$ cat src/rtl/global_defs.sv
// Shared types and defaults for the memory-side arbiter slice.
// Cache and DRAM request/response field types live here.
package global_defs;

  localparam int ADDR_W_DEF = 29;
  localparam int DATA_W_DEF = 64;
  localparam int STARVE_LIMIT_DEF = 4;

  typedef enum logic {
    READ  = 1'b0,
    WRITE = 1'b1
  } req_type_t;

  typedef logic [ADDR_W_DEF-1:0] main_mem_block_addr_t;
  typedef logic [DATA_W_DEF-1:0] block_data_t;

  typedef enum logic {
    ICACHE = 1'b0,
    DCACHE = 1'b1
  } mem_owner_t;

  typedef enum logic [1:0] {
    IDLE  = 2'd0,
    ISSUE = 2'd1,
    WAIT  = 2'd2,
    RESP  = 2'd3
  } mem_ctrl_state_t;

endpackage

$ cat src/rtl/mem_arb_prio.sv
// Two-way grant: icache wins unless dcache has been passed over
// STARVE_LIMIT times in a row, then dcache is forced through.
module mem_arb_prio
  import global_defs::*;
#(
  parameter int STARVE_LIMIT = STARVE_LIMIT_DEF
) (
  input  logic clk,
  input  logic rst_aL,
  input  logic i_en,
  input  logic i_icache_valid,
  input  logic i_dcache_valid,
  output logic o_icache_grant,
  output logic o_dcache_grant
);

  localparam logic [3:0] LIMIT = 4'(STARVE_LIMIT);

  logic [3:0] r_cnt;
  logic       w_starved;

  assign w_starved = (r_cnt == LIMIT);

  assign o_dcache_grant = i_en & i_dcache_valid
                        & (~i_icache_valid | w_starved);
  assign o_icache_grant = i_en & i_icache_valid
                        & ~o_dcache_grant;

  always_ff @(posedge clk) begin
    if (!rst_aL) begin
      r_cnt <= '0;
    end else if (o_dcache_grant) begin
      r_cnt <= '0;
    end else if (o_icache_grant && i_dcache_valid
                 && !w_starved) begin
      r_cnt <= r_cnt + 4'd1;
    end
  end

endmodule

$ cat src/rtl/mem_ctrl_arbiter.sv
// Arbitrates icache/dcache block requests onto one DRAM port,
// one transaction in flight, response routed back as a pulse.
module mem_ctrl_arbiter
  import global_defs::*;
#(
  parameter int BLOCK_ADDR_WIDTH = ADDR_W_DEF,
  parameter int BLOCK_DATA_WIDTH = DATA_W_DEF,
  parameter int STARVE_LIMIT     = STARVE_LIMIT_DEF
) (
  input  logic                        clk,
  input  logic                        rst_aL,
  input  logic                        icache_req_valid,
  input  logic [BLOCK_ADDR_WIDTH-1:0] icache_req_block_addr,
  output logic                        icache_req_ready,
  output logic                        icache_resp_valid,
  output logic [BLOCK_DATA_WIDTH-1:0] icache_resp_block_data,
  input  logic                        dcache_req_valid,
  input  req_type_t                   dcache_req_type,
  input  logic [BLOCK_ADDR_WIDTH-1:0] dcache_req_block_addr,
  input  logic [BLOCK_DATA_WIDTH-1:0] dcache_req_block_data,
  output logic                        dcache_req_ready,
  output logic                        dcache_resp_valid,
  output logic [BLOCK_DATA_WIDTH-1:0] dcache_resp_block_data,
  output logic                        dram_req_valid,
  output req_type_t                   dram_req_type,
  output logic [BLOCK_ADDR_WIDTH-1:0] dram_req_block_addr,
  output logic [BLOCK_DATA_WIDTH-1:0] dram_req_block_data,
  input  logic                        dram_req_ready,
  input  logic                        dram_resp_valid,
  input  logic [BLOCK_DATA_WIDTH-1:0] dram_resp_block_data
);

  mem_ctrl_state_t             r_state;
  mem_ctrl_state_t             w_next;
  mem_owner_t                  r_owner;
  req_type_t                   r_type;
  logic [BLOCK_ADDR_WIDTH-1:0] r_addr;
  logic [BLOCK_DATA_WIDTH-1:0] r_wdata;
  logic [BLOCK_DATA_WIDTH-1:0] r_iresp_data;
  logic [BLOCK_DATA_WIDTH-1:0] r_dresp_data;
  logic                        w_idle;
  logic                        w_igrant;
  logic                        w_dgrant;
  logic                        w_resp_in;

  // Readies stay low while reset is being applied.
  assign w_idle = (r_state == IDLE) & rst_aL;

  mem_arb_prio #(
    .STARVE_LIMIT(STARVE_LIMIT)
  ) u_prio (
    .clk           (clk),
    .rst_aL        (rst_aL),
    .i_en          (w_idle),
    .i_icache_valid(icache_req_valid),
    .i_dcache_valid(dcache_req_valid),
    .o_icache_grant(w_igrant),
    .o_dcache_grant(w_dgrant)
  );

  assign icache_req_ready       = w_igrant;
  assign dcache_req_ready       = w_dgrant;
  assign dram_req_type          = r_type;
  assign dram_req_block_addr    = r_addr;
  assign dram_req_block_data    = r_wdata;
  assign icache_resp_block_data = r_iresp_data;
  assign dcache_resp_block_data = r_dresp_data;
  assign w_resp_in = (r_state == WAIT) & dram_resp_valid;

  always_comb begin
    w_next            = r_state;
    dram_req_valid    = 1'b0;
    icache_resp_valid = 1'b0;
    dcache_resp_valid = 1'b0;
    unique case (r_state)
      IDLE: begin
        if (w_igrant || w_dgrant) w_next = ISSUE;
      end
      ISSUE: begin
        dram_req_valid = 1'b1;
        if (dram_req_ready) w_next = WAIT;
      end
      WAIT: begin
        if (dram_resp_valid) w_next = RESP;
      end
      RESP: begin
        icache_resp_valid = (r_owner == ICACHE);
        dcache_resp_valid = (r_owner == DCACHE);
        w_next            = IDLE;
      end
      default: w_next = IDLE;
    endcase
  end

  always_ff @(posedge clk) begin
    if (!rst_aL) begin
      r_state      <= IDLE;
      r_owner      <= ICACHE;
      r_type       <= READ;
      r_addr       <= '0;
      r_wdata      <= '0;
      r_iresp_data <= '0;
      r_dresp_data <= '0;
    end else begin
      r_state <= w_next;
      if (w_igrant) begin
        r_owner <= ICACHE;
        r_type  <= READ;
        r_addr  <= icache_req_block_addr;
        r_wdata <= '0;
      end else if (w_dgrant) begin
        r_owner <= DCACHE;
        r_type  <= dcache_req_type;
        r_addr  <= dcache_req_block_addr;
        r_wdata <= dcache_req_block_data;
      end
      // Write completions return an all-zero block.
      if (w_resp_in) begin
        if (r_owner == ICACHE) begin
          r_iresp_data <= dram_resp_block_data;
        end else if (r_type == WRITE) begin
          r_dresp_data <= '0;
        end else begin
          r_dresp_data <= dram_resp_block_data;
        end
      end
    end
  end

endmodule

$ cat config.mk
export PLATFORM = ihp-sg13g2
export DESIGN_NAME = mem_ctrl_arbiter
export DESIGN_NICKNAME = d
export VERILOG_FILES = /design/src/rtl/global_defs.sv /design/src/rtl/mem_arb_prio.sv /design/src/rtl/mem_ctrl_arbiter.sv
export SDC_FILE = /design/constraint.sdc
export NUM_CORES = 1
export LEC_CHECK = 0
export BUFFER_PORTS_ARGS = -buffer_cell sg13g2_buf_2
export CAP_MARGIN = 20
export CORE_MARGIN = 20
export CORE_UTILIZATION = 35
export CTS_CLUSTER_SIZE = 7
export DETAILED_ROUTE_END_ITERATION = 10
export PLACE_DENSITY = 0.64
export SLEW_MARGIN = 15
export SYNTH_ARGS = -nofsm -noshare
export SYNTH_HDL_FRONTEND = slang
export SYNTH_HIERARCHICAL = 1
export SYNTH_SLANG_ARGS = --single-unit
$ cat constraint.sdc
create_clock -name clk -period 2.2 [get_ports clk]
set_clock_uncertainty 0.1 [all_clocks]
set_input_delay 0.44 -clock clk [delete_from_list [all_inputs] [get_ports clk]]
set_output_delay 0.44 -clock clk [all_outputs]
set_load 0.03 [all_outputs]
==> results of run 1 <==
-- metrics by stage --
stage	worst slack, ns	cell area [um2]	util [%]	std cells	hold slack, ns
3_3_place_gp	0.2875	25690	46.14	1864	0.1892
6_report	0.3162	27730	49.79	1914	0.1987
2_1_floorplan	0.1993	21510	-	1379	0.2012
3_5_place_dp	0.1956	25690	46.14	1864	0.1940
4_1_cts	0.2516	27730	49.79	1914	0.1790
5_1_grt	0.1574	27730	49.79	1914	0.1777
-- worst max-delay path by stage --
stage / to / slack, ns / cells after the start
final: dcache_req_ready / 0.32 / 4
after global placement: dram_req_block_data[12]$_SDFFE_PP0P_ / 0.29 / 10
after global routing: dcache_req_ready / 0.16 / 4
after detailed placement: dram_req_block_addr[14]$_SDFFE_PN0P_ / 0.20 / 10
after floorplan: dram_req_block_data[13]$_SDFFE_PP0P_ / 0.20 / 11
after CTS: dcache_req_ready / 0.25 / 4
-- registers in the layout, indices dropped and copies added, names as in the netlist --
register / count
dcache_resp_block_data: 64
dram_req_block_data: 64
icache_resp_block_data: 64
dram_req_block_addr: 29
u_prio/r_cnt: 4
r_state: 2
dram_req_type: 1
r_owner: 1
-- cells in the final DEF, fill, tap and decap left out, drive strengths merged --
master,instances
buf,653
a21oi,259
dfrbpq,229
tiehi,229
o21ai,159
nand2,135
inv,71
nand3b,66
or4,64
and2,29
nor2,4
nor2b,3
nand2b,3
nor3,2
and3,2
a21o,1
or3,1
and4,1
nand3,1
xor2,1
xnor2,1
-- kinds of logic (layout without fill, tap and decap cells) --
logic type,Yosys count,count (layout),share of synthesized area (%)
flops,229,229,56.48
xor+xnor,2,2,0.1461
simple gates,311,311,15.98
compound gates,419,419,19.15
other cells,2,229,0.07307
buf+inv,189,724,8.175
-- power by group --
part	switching (mW)	internal (mW)
Sequential	0.0494	5.80
Clock	1.38	2.93
Combinational	0.503	0.298
Total	1.93	9.03
-- critical path, cell delays in order (launching register included) --
cell and delay [ns]:
dfrbpq_1 0.23, nor3_1 0.21, nand2_1 0.12, nor2_1 0.27, buf_2 0.21
-- routing by layer --
layer / global-route usage [%] / routed length (um) / up-vias
Metal5: 0 / 0 / -
Metal1: - / - / 5448
Metal2: 19.29 / 25770 / 4666
Metal3: 16.35 / 27760 / 106
Metal4: 0 / 523 / 0
-- layout make-up --
type / count / area, um2
inverters: 70 / 384.7
fillers: 3230 / 27960
flip-flops and latches: 229 / 11220
multi-input cells: 732 / 7007
clock inverters: 1 / 7.258
repair buffers: 604 / 5420
tie cells: 229 / 1662
clock buffers: 49 / 2027
==> reports/results.tsv, run 1 <==
metric	value	unit
synthesized flop and latch total	229	
Tcrit/Tclk final	85.63	%
WL final	54060	um
hold_buf cts	0	
Max VDD drop	8.985	mV
Hold Crit Class	reg -> reg	
Routed WL per cell	28.24	um
core area	55680	um2
P per Cell Area	395.3	nW/um2
cell area after synthesis	19860	um2
tap cells	0	
root buffer cell	buf_8	
Critical Path RT	1.66	ns
DRC violations left	0	
top cell type's share of synthesized area	56.48	%
Synth top cells by count	259 x a21oi_1, 229 x dfrbpq_1, 159 x o21ai_1	
vias in the first global route	10970	
final setup violation count	0	
DR iter-0 viols	396	
total setup buffers inserted after CTS	0	
Synth area leader	dfrbpq_1	
actual slew at the worst max-slew pin	0.3721	ns
flop2flop setup slack	0.51	ns
routability cong.	0.6564	
Final Hold Viols	0	
largest net degree at the start of global routing	9	
Layout Nets	2101	
hold endpoint	dram_req_block_data[52]$_SDFFE_PP0P_	
Bufs on Longest Clock Path	3	
synth unique cells	26	
Die Wd	278.2	um
die area	77410	um2
Worst-Skew Late Latency	0.30	ns
via count	10220	
antenna violations before repair	0	
Global Route Usage Sum	8.852	%
r2r worst-path depth	8	
Syn Area/Cell	17.24	um2
I/O Pins	420	
Initial Util	35.67	%
Pwr Total	10.96	mW
cts bufs inserted	42	
Fin Setup TNS	0	ns
Syn. warnings	4	
Worst Path Arrival	1.34	ns
Final Max Tran Viols	0	
Crit. Startpoint	r_state[1]$_SDFFE_PN0P_	
CP Capture Type	output port	
RSZ-0062 raised after global routing	no	
min Tclk post-route	1.884	ns
kind of critical path	reg -> out	
hold_sp	dram_req_block_data[52]$_SDFFE_PP0P_	
pins over their fanout limit	0	
number of max-cap violations	0	
H-tree lvl count	3	
grt total ovfl	0	
Vias/cell	5.340	
n_diodes	0	
global-route wire length before repair	79280	um
sequential-to-total area share from yosys stat	56.48	%
Worst-path clk slew	0.03	ns
Main synth FF type	dfrbpq_1	
Fmax	0.5308	GHz
Lkg Pwr	1911	nW
Layout area overhead	39.58	%
Crit Reg-Reg Endpoint	dram_req_block_addr[8]$_SDFFE_PN0P_	
Die H	278.2	um
status	complete, no violations	
Final HPWL DP	44610	um
Rows	62	
CP Launch Type	register	
Port Buffers	419	
Routed Antenna Nets	0	
Max FO, Critical Path	8	
reg2reg start	r_state[1]$_SDFFE_PN0P_	
CTS tree	built	
slew margin rel.	85.16	%
first-pass iteration count of the detailed router	4	
top post-synthesis cells by area	dfrbpq_1 56%, a21oi_1 12%, o21ai_1 7.3%, nand2_1 4.9%, or4_1 4.7%	
Syn Inst Count	1152	
most common cell in the netlist	a21oi_1	
worst hold path depth	2	
clock tree sinks	229	
CTS resizes	0	
share of cells above drive strength 1	27.12	%
Note: power is estimated with default switching activity, not from simulation.
==> inputs of run 2 (changes only) <==
CORE_UTILIZATION = 51   (was 35)
PLACE_DENSITY = 0.87   (was 0.64)
==> reports/results.tsv, run 2 (synthesis results as in run 1) <==
metric	value	unit	change
status	complete, no violations		
largest net degree at the start of global routing	9		unchanged
Vias/cell	5.615		+5.2%
Worst-path clk slew	0.02	ns	about the same
min Tclk post-route	1.909	ns	+0.02536 ns
root buffer cell	buf_8		
worst hold slack	0.2033	ns	+0.004650 ns
pins over their fanout limit	0		unchanged
Switching Fraction	17.27	%	-0.33 points
most frequent cells in the layout	428 x buf_2, 259 x a21oi_1, 229 x dfrbpq_1, 229 x tiehi, 176 x buf_1		
Rows	51		-18%
Int Pwr	9.010	mW	-0.20%
most common cell after layout, fill and taps aside	buf_2		
Fin Setup TNS	0	ns	unchanged
Global Route Usage Sum	12.24	%	+3.4 points
cells along the critical path	buf_2, inv_1, nor3_1, nand2_1, nor2_1, buf_1, buf_2		
DRC violations left	0		unchanged
Tcrit/Tclk final	86.78	%	+1.2 points
actual slew at the worst max-slew pin	0.3121	ns	-0.05996 ns
CP Capture Type	output port		
I/O Pins	420		unchanged
dpl ws	0.1989	ns	+0.003336 ns
Layout area overhead	38.46	%	
number of max-cap violations	0		unchanged
Fmax	0.5238	GHz	-1.3%
vias in the first global route	11060		+0.83%
Die H	237.4	um	-15%
Final Util	72.50	%	+23 points
H-tree lvl count	3		unchanged
core area	37940	um2	-32%
Routed WL per cell	28.09	um	-0.55%
n_diodes	0		unchanged
Die Wd	237.4	um	-15%
cts bufs inserted	42		unchanged
tap cells	0		unchanged
hold_buf cts	0		unchanged
Top cell by count, worst path	buf_2		
first-pass iteration count of the detailed router	5		+1
Critical Path RT	1.66	ns	about the same
clock network fraction of total power	39.0	%	-0.3 points
Final Max Tran Viols	0		unchanged
RSZ-0062 raised after global routing	no		
CP peak stage delay	0.17	ns	-0.10 ns
WL final	53820	um	-0.45%
Initial Util	52.36	%	+17 points
CP Launch Type	input port		
Final Hold Viols	0		unchanged
global-route wire length before repair	79770	um	+0.62%
Slowest-stage cell, CP	nand2_1		
antenna violations before repair	0		unchanged
P per Cell Area	396.0	nW/um2	+0.19%
Final HPWL DP	43620	um	-2.2%
Max FO, Critical Path	5		-3
routability cong.	0.6881		+4.8%
Lkg Pwr	851.2	nW	-55%
Max VDD drop	9.424	mV	+4.9%
kind of critical path	in -> out		
power share of the combinational group	7.3	%	about the same
Port Buffers	419		unchanged
Psw	1.882	mW	-2.5%
Layout Nets	2103		+0.095%
grt total ovfl	0		unchanged
Worst-Skew Late Latency	0.30	ns	about the same
CTS resizes	0		unchanged
via count	10760		+5.3%
slew margin rel.	87.55	%	+2.4 points
part of the power in registers	53.7	%	+0.3 points
CTS tree	built		
Setup WS post-layout	0.2908	ns	-0.02536 ns
die area	56340	um2	-27%
Routed Antenna Nets	0		unchanged
clock tree sinks	229		unchanged
total setup buffers inserted after CTS	0		unchanged
final setup violation count	0		unchanged
Worst Path Arrival	1.37	ns	+0.03 ns
share of cells above drive strength 1	25.16	%	-2.0 points
Bufs on Longest Clock Path	3		unchanged
Hold Crit Class	reg -> reg		
DR iter-0 viols	660		+67%
==> run 2: cell count changes in the layout (fill, tap and decap cells not counted) <==
cell / change
buf_2: -16
buf_8: -6
buf_4: -15
buf_1: +39
==> run 2: path summary, 6_finish.rpt <==
| check | slack, ns | end | start | cells past startpoint |
|---|---|---|---|---|
| min reg2reg | 0.20 | dcache_resp_block_data[41]$_SDFFE_PN0P_ | dcache_resp_block_data[41]$_SDFFE_PN0P_ | 2 |
| max reg2reg | 0.46 | dram_req_block_data[5]$_SDFFE_PP0P_ | u_prio/r_cnt[2]$_SDFFE_PP0P_ | 9 |
| min | 0.20 | dcache_resp_block_data[41]$_SDFFE_PN0P_ | dcache_resp_block_data[41]$_SDFFE_PN0P_ | 2 |
| max | 0.29 | dcache_req_ready | rst_aL | 7 |
==> run 2: layer usage <==
layer | vias up | track usage (%) | wire length [um]
Metal3 | 314 | 20.27 | 25110
Metal1 | 5462 | - | -
Metal5 | - | 0 | 12
Metal2 | 4979 | 29.41 | 26840
Metal4 | 4 | 0.2104 | 1856
==> run 2: power by group through the flow <==
stage | combinational, mW | clock, mW | sequential (mW)
6_report | 0.791 | 4.25 | 5.85
5_1_grt | 0.859 | 4.43 | 5.86
4_1_cts | 0.773 | 4.28 | 5.85
3_5_place_dp | 0.767 | 0 | 5.89
3_3_place_gp | 0.749 | 0 | 5.89
2_1_floorplan | 0.347 | 0 | 5.98
==> run 2: critical path, delay by kind of cell <==
| family | cells | cell delay, ns |
|---|---|---|
| simple gates | 3 | 0.50 |
| buf+inv | 4 | 0.42 |
==> run 2: stage by stage <==
step,instances,power [mW],instance area (um2)
CTS,1916,10.90,27500
global route,1916,11.15,27500
global placement,1865,6.639,25460
finish,1916,10.89,27500
floorplan,1379,6.330,21510
detailed placement,1866,6.661,25470
==> run 2: area by class of cell <==
| type | instances | area, um2 |
|---|---|---|
| flip-flops and latches | 229 | 11220 |
| fillers | 1664 | 10430 |
| multi-input cells | 732 | 7007 |
| repair buffers | 606 | 5198 |
| clock buffers | 49 | 2027 |
| tie cells | 229 | 1662 |
| inverters | 70 | 384.7 |
| clock inverters | 1 | 7.258 |
==> inputs of run 3 (changes only) <==
==> constraint.sdc (replaced) <==
create_clock -name clk -period 2.2 [get_ports clk]
set_clock_uncertainty 0.1 [all_clocks]
set_input_delay 0.22 -clock clk [delete_from_list [all_inputs] [get_ports clk]]
set_output_delay 0.22 -clock clk [all_outputs]
set_load 0.03 [all_outputs]
==> reports/results.tsv, run 3 (synthesis results as in run 1) <==
metric	value	unit	change
area of the multi-input gates	7007	um2	unchanged
vias in the first global route	11510		+4.1%
Layout Nets	2169		+3.1%
status	complete, no violations		
kind of critical path	reg -> out		
power share of the combinational group	8.0	%	+0.7 points
worst hold slack	0.02035	ns	-0.1830 ns
part of the power in registers	53.2	%	-0.5 points
slew margin rel.	87.76	%	+0.20 points
CTS resizes	0		unchanged
Routed Antenna Nets	0		unchanged
global-route wire length before repair	86790	um	+8.8%
antenna violations before repair	0		unchanged
Switching Fraction	17.59	%	+0.31 points
most common cell after layout, fill and taps aside	buf_2		
Psw	1.936	mW	+2.9%
die area	56340	um2	unchanged
grt total ovfl	0		unchanged
number of max-cap violations	0		unchanged
Hold Crit Class	in -> reg		
Die H	237.4	um	unchanged
actual slew at the worst max-slew pin	0.3070	ns	-0.005115 ns
Lkg Pwr	831.5	nW	-2.3%
root buffer cell	buf_8		
Worst-Skew Late Latency	0.30	ns	about the same
Max FO, Critical Path	8		+3
Vias/cell	5.763		+2.6%
CTS tree	built		
min Tclk post-route	1.940	ns	+0.03089 ns
Fin Setup TNS	0	ns	unchanged
I/O Pins	420		unchanged
Final HPWL DP	43710	um	+0.20%
worst hold path depth	3		+1
Placed Area	25440	um2	-0.11%
Worst Path Arrival	1.62	ns	+0.25 ns
Storage cell area	11220	um2	unchanged
Die Wd	237.4	um	unchanged
Final Hold Viols	0		unchanged
Max VDD drop	10.90	mV	+16%
DRC violations left	0		unchanged
first-pass iteration count of the detailed router	4		-1
largest net degree at the start of global routing	9		unchanged
CP Capture Type	output port		
hold_sp	dram_resp_block_data[30]		
share of cells above drive strength 1	23.92	%	-1.2 points
final setup violation count	0		unchanged
Final Max Tran Viols	0		unchanged
RSZ-0062 raised after global routing	no		
tap cells	0		unchanged
Global Route Usage Sum	13.45	%	+1.2 points
via count	11420		+6.2%
reg2reg start	r_state[1]$_SDFFE_PN0P_		
Final Cell Area	28550	um2	+3.8%
CP Launch Type	register		
hold endpoint	icache_resp_block_data[30]$_SDFFE_PN0P_		
Int Pwr	9.069	mW	+0.65%
clock network fraction of total power	38.8	%	-0.2 points
n_diodes	0		unchanged
Initial Util	52.36	%	unchanged
Critical Path RT	1.88	ns	+0.22 ns
core area	37940	um2	unchanged
Worst-path clk slew	0.02	ns	about the same
flop2flop setup slack	0.27	ns	-0.19 ns
r2r worst-path depth	9		unchanged
Layout area overhead	43.74	%	
Fmax	0.5154	GHz	-1.6%
DR iter-0 viols	1090		+65%
WL final	59080	um	+9.8%
clock tree sinks	229		unchanged
H-tree lvl count	3		unchanged
P per Cell Area	385.4	nW/um2	-2.7%
Bufs on Longest Clock Path	3		unchanged
Tcrit/Tclk final	88.19	%	+1.4 points
Crit Reg-Reg Endpoint	dram_req_block_data[26]$_SDFFE_PP0P_		
Port Buffers	419		unchanged
cts bufs inserted	42		unchanged
Routed WL per cell	29.81	um	+6.1%
fillers	1487		-11%
pins over their fanout limit	0		unchanged
routability cong.	0.6758		-1.8%
most frequent cells in the layout	421 x buf_2, 259 x a21oi_1, 229 x dfrbpq_1, 229 x tiehi, 184 x buf_1		
Rows	51		unchanged
run 3: worst max-delay path by stage:
stage	depth (start not counted)	endpoint	slack, ns	from
2_1_floorplan	11	dram_req_block_data[13]$_SDFFE_PP0P_	0.42	rst_aL
3_3_place_gp	10	dram_req_block_addr[17]$_SDFFE_PN0P_	0.33	rst_aL
3_5_place_dp	11	dram_req_block_data[33]$_SDFFE_PP0P_	0.24	rst_aL
4_1_cts	5	dcache_req_ready	0.20	r_state[1]$_SDFFE_PN0P_
5_1_grt	5	dcache_req_ready	0.04	r_state[1]$_SDFFE_PN0P_
6_report	5	dcache_req_ready	0.26	r_state[1]$_SDFFE_PN0P_
run 3: timing repair:
item                                   in CTS  in global routing
endpoints found under the hold margin      65                  1
setup buffers                               0                  0
hold buffers                               65                  1
run 3: area by class of cell:
class | instances | share of cell area, %
tie | 229 | 5.821
inverter | 70 | 1.347
timing repair buffer | 672 | 21.88
clock inverter | 1 | 0.02542
clock buffer | 49 | 7.098
multi-input combinational | 732 | 24.54
sequential | 229 | 39.29
run 3: metrics by stage:
step	instances	setup slack (ns)	util, %	power [mW]
2_1_floorplan	1379	0.4193	-	6.330
3_3_place_gp	1866	0.3350	67.06	6.631
3_5_place_dp	1866	0.2360	67.06	6.655
4_1_cts	1981	0.1995	75.22	10.97
5_1_grt	1982	0.03920	75.26	11.25
6_report	1982	0.2599	75.26	11.01
run 3: per-layer routing:
| layer | up-vias | global-route usage (%) | wire [um] |
|---|---|---|---|
| Metal1 | 5592 | - | - |
| Metal2 | 5314 | 33.56 | 29390 |
| Metal3 | 510 | 20.58 | 25980 |
| Metal4 | 6 | 1.130 | 3697 |
| Metal5 | - | 0 | 14 |
run 3: power by group through the flow:
stage                     registers [mW]  clock network (mW)  logic (mW)
final                               5.86                4.27       0.882
after detailed placement            5.90                   0       0.759
after floorplan                     5.98                   0       0.347
after CTS                           5.85                4.28       0.838
after global routing                5.86                4.44       0.949
after global placement              5.89                   0       0.739
run 3: worst max-delay path, stage by stage, from the launching register on:
cell,delay (ns)
dfrbpq_1,0.23
nor3_1,0.21
nand2_1,0.20
nor2_1,0.30
buf_1,0.23
buf_2,0.16
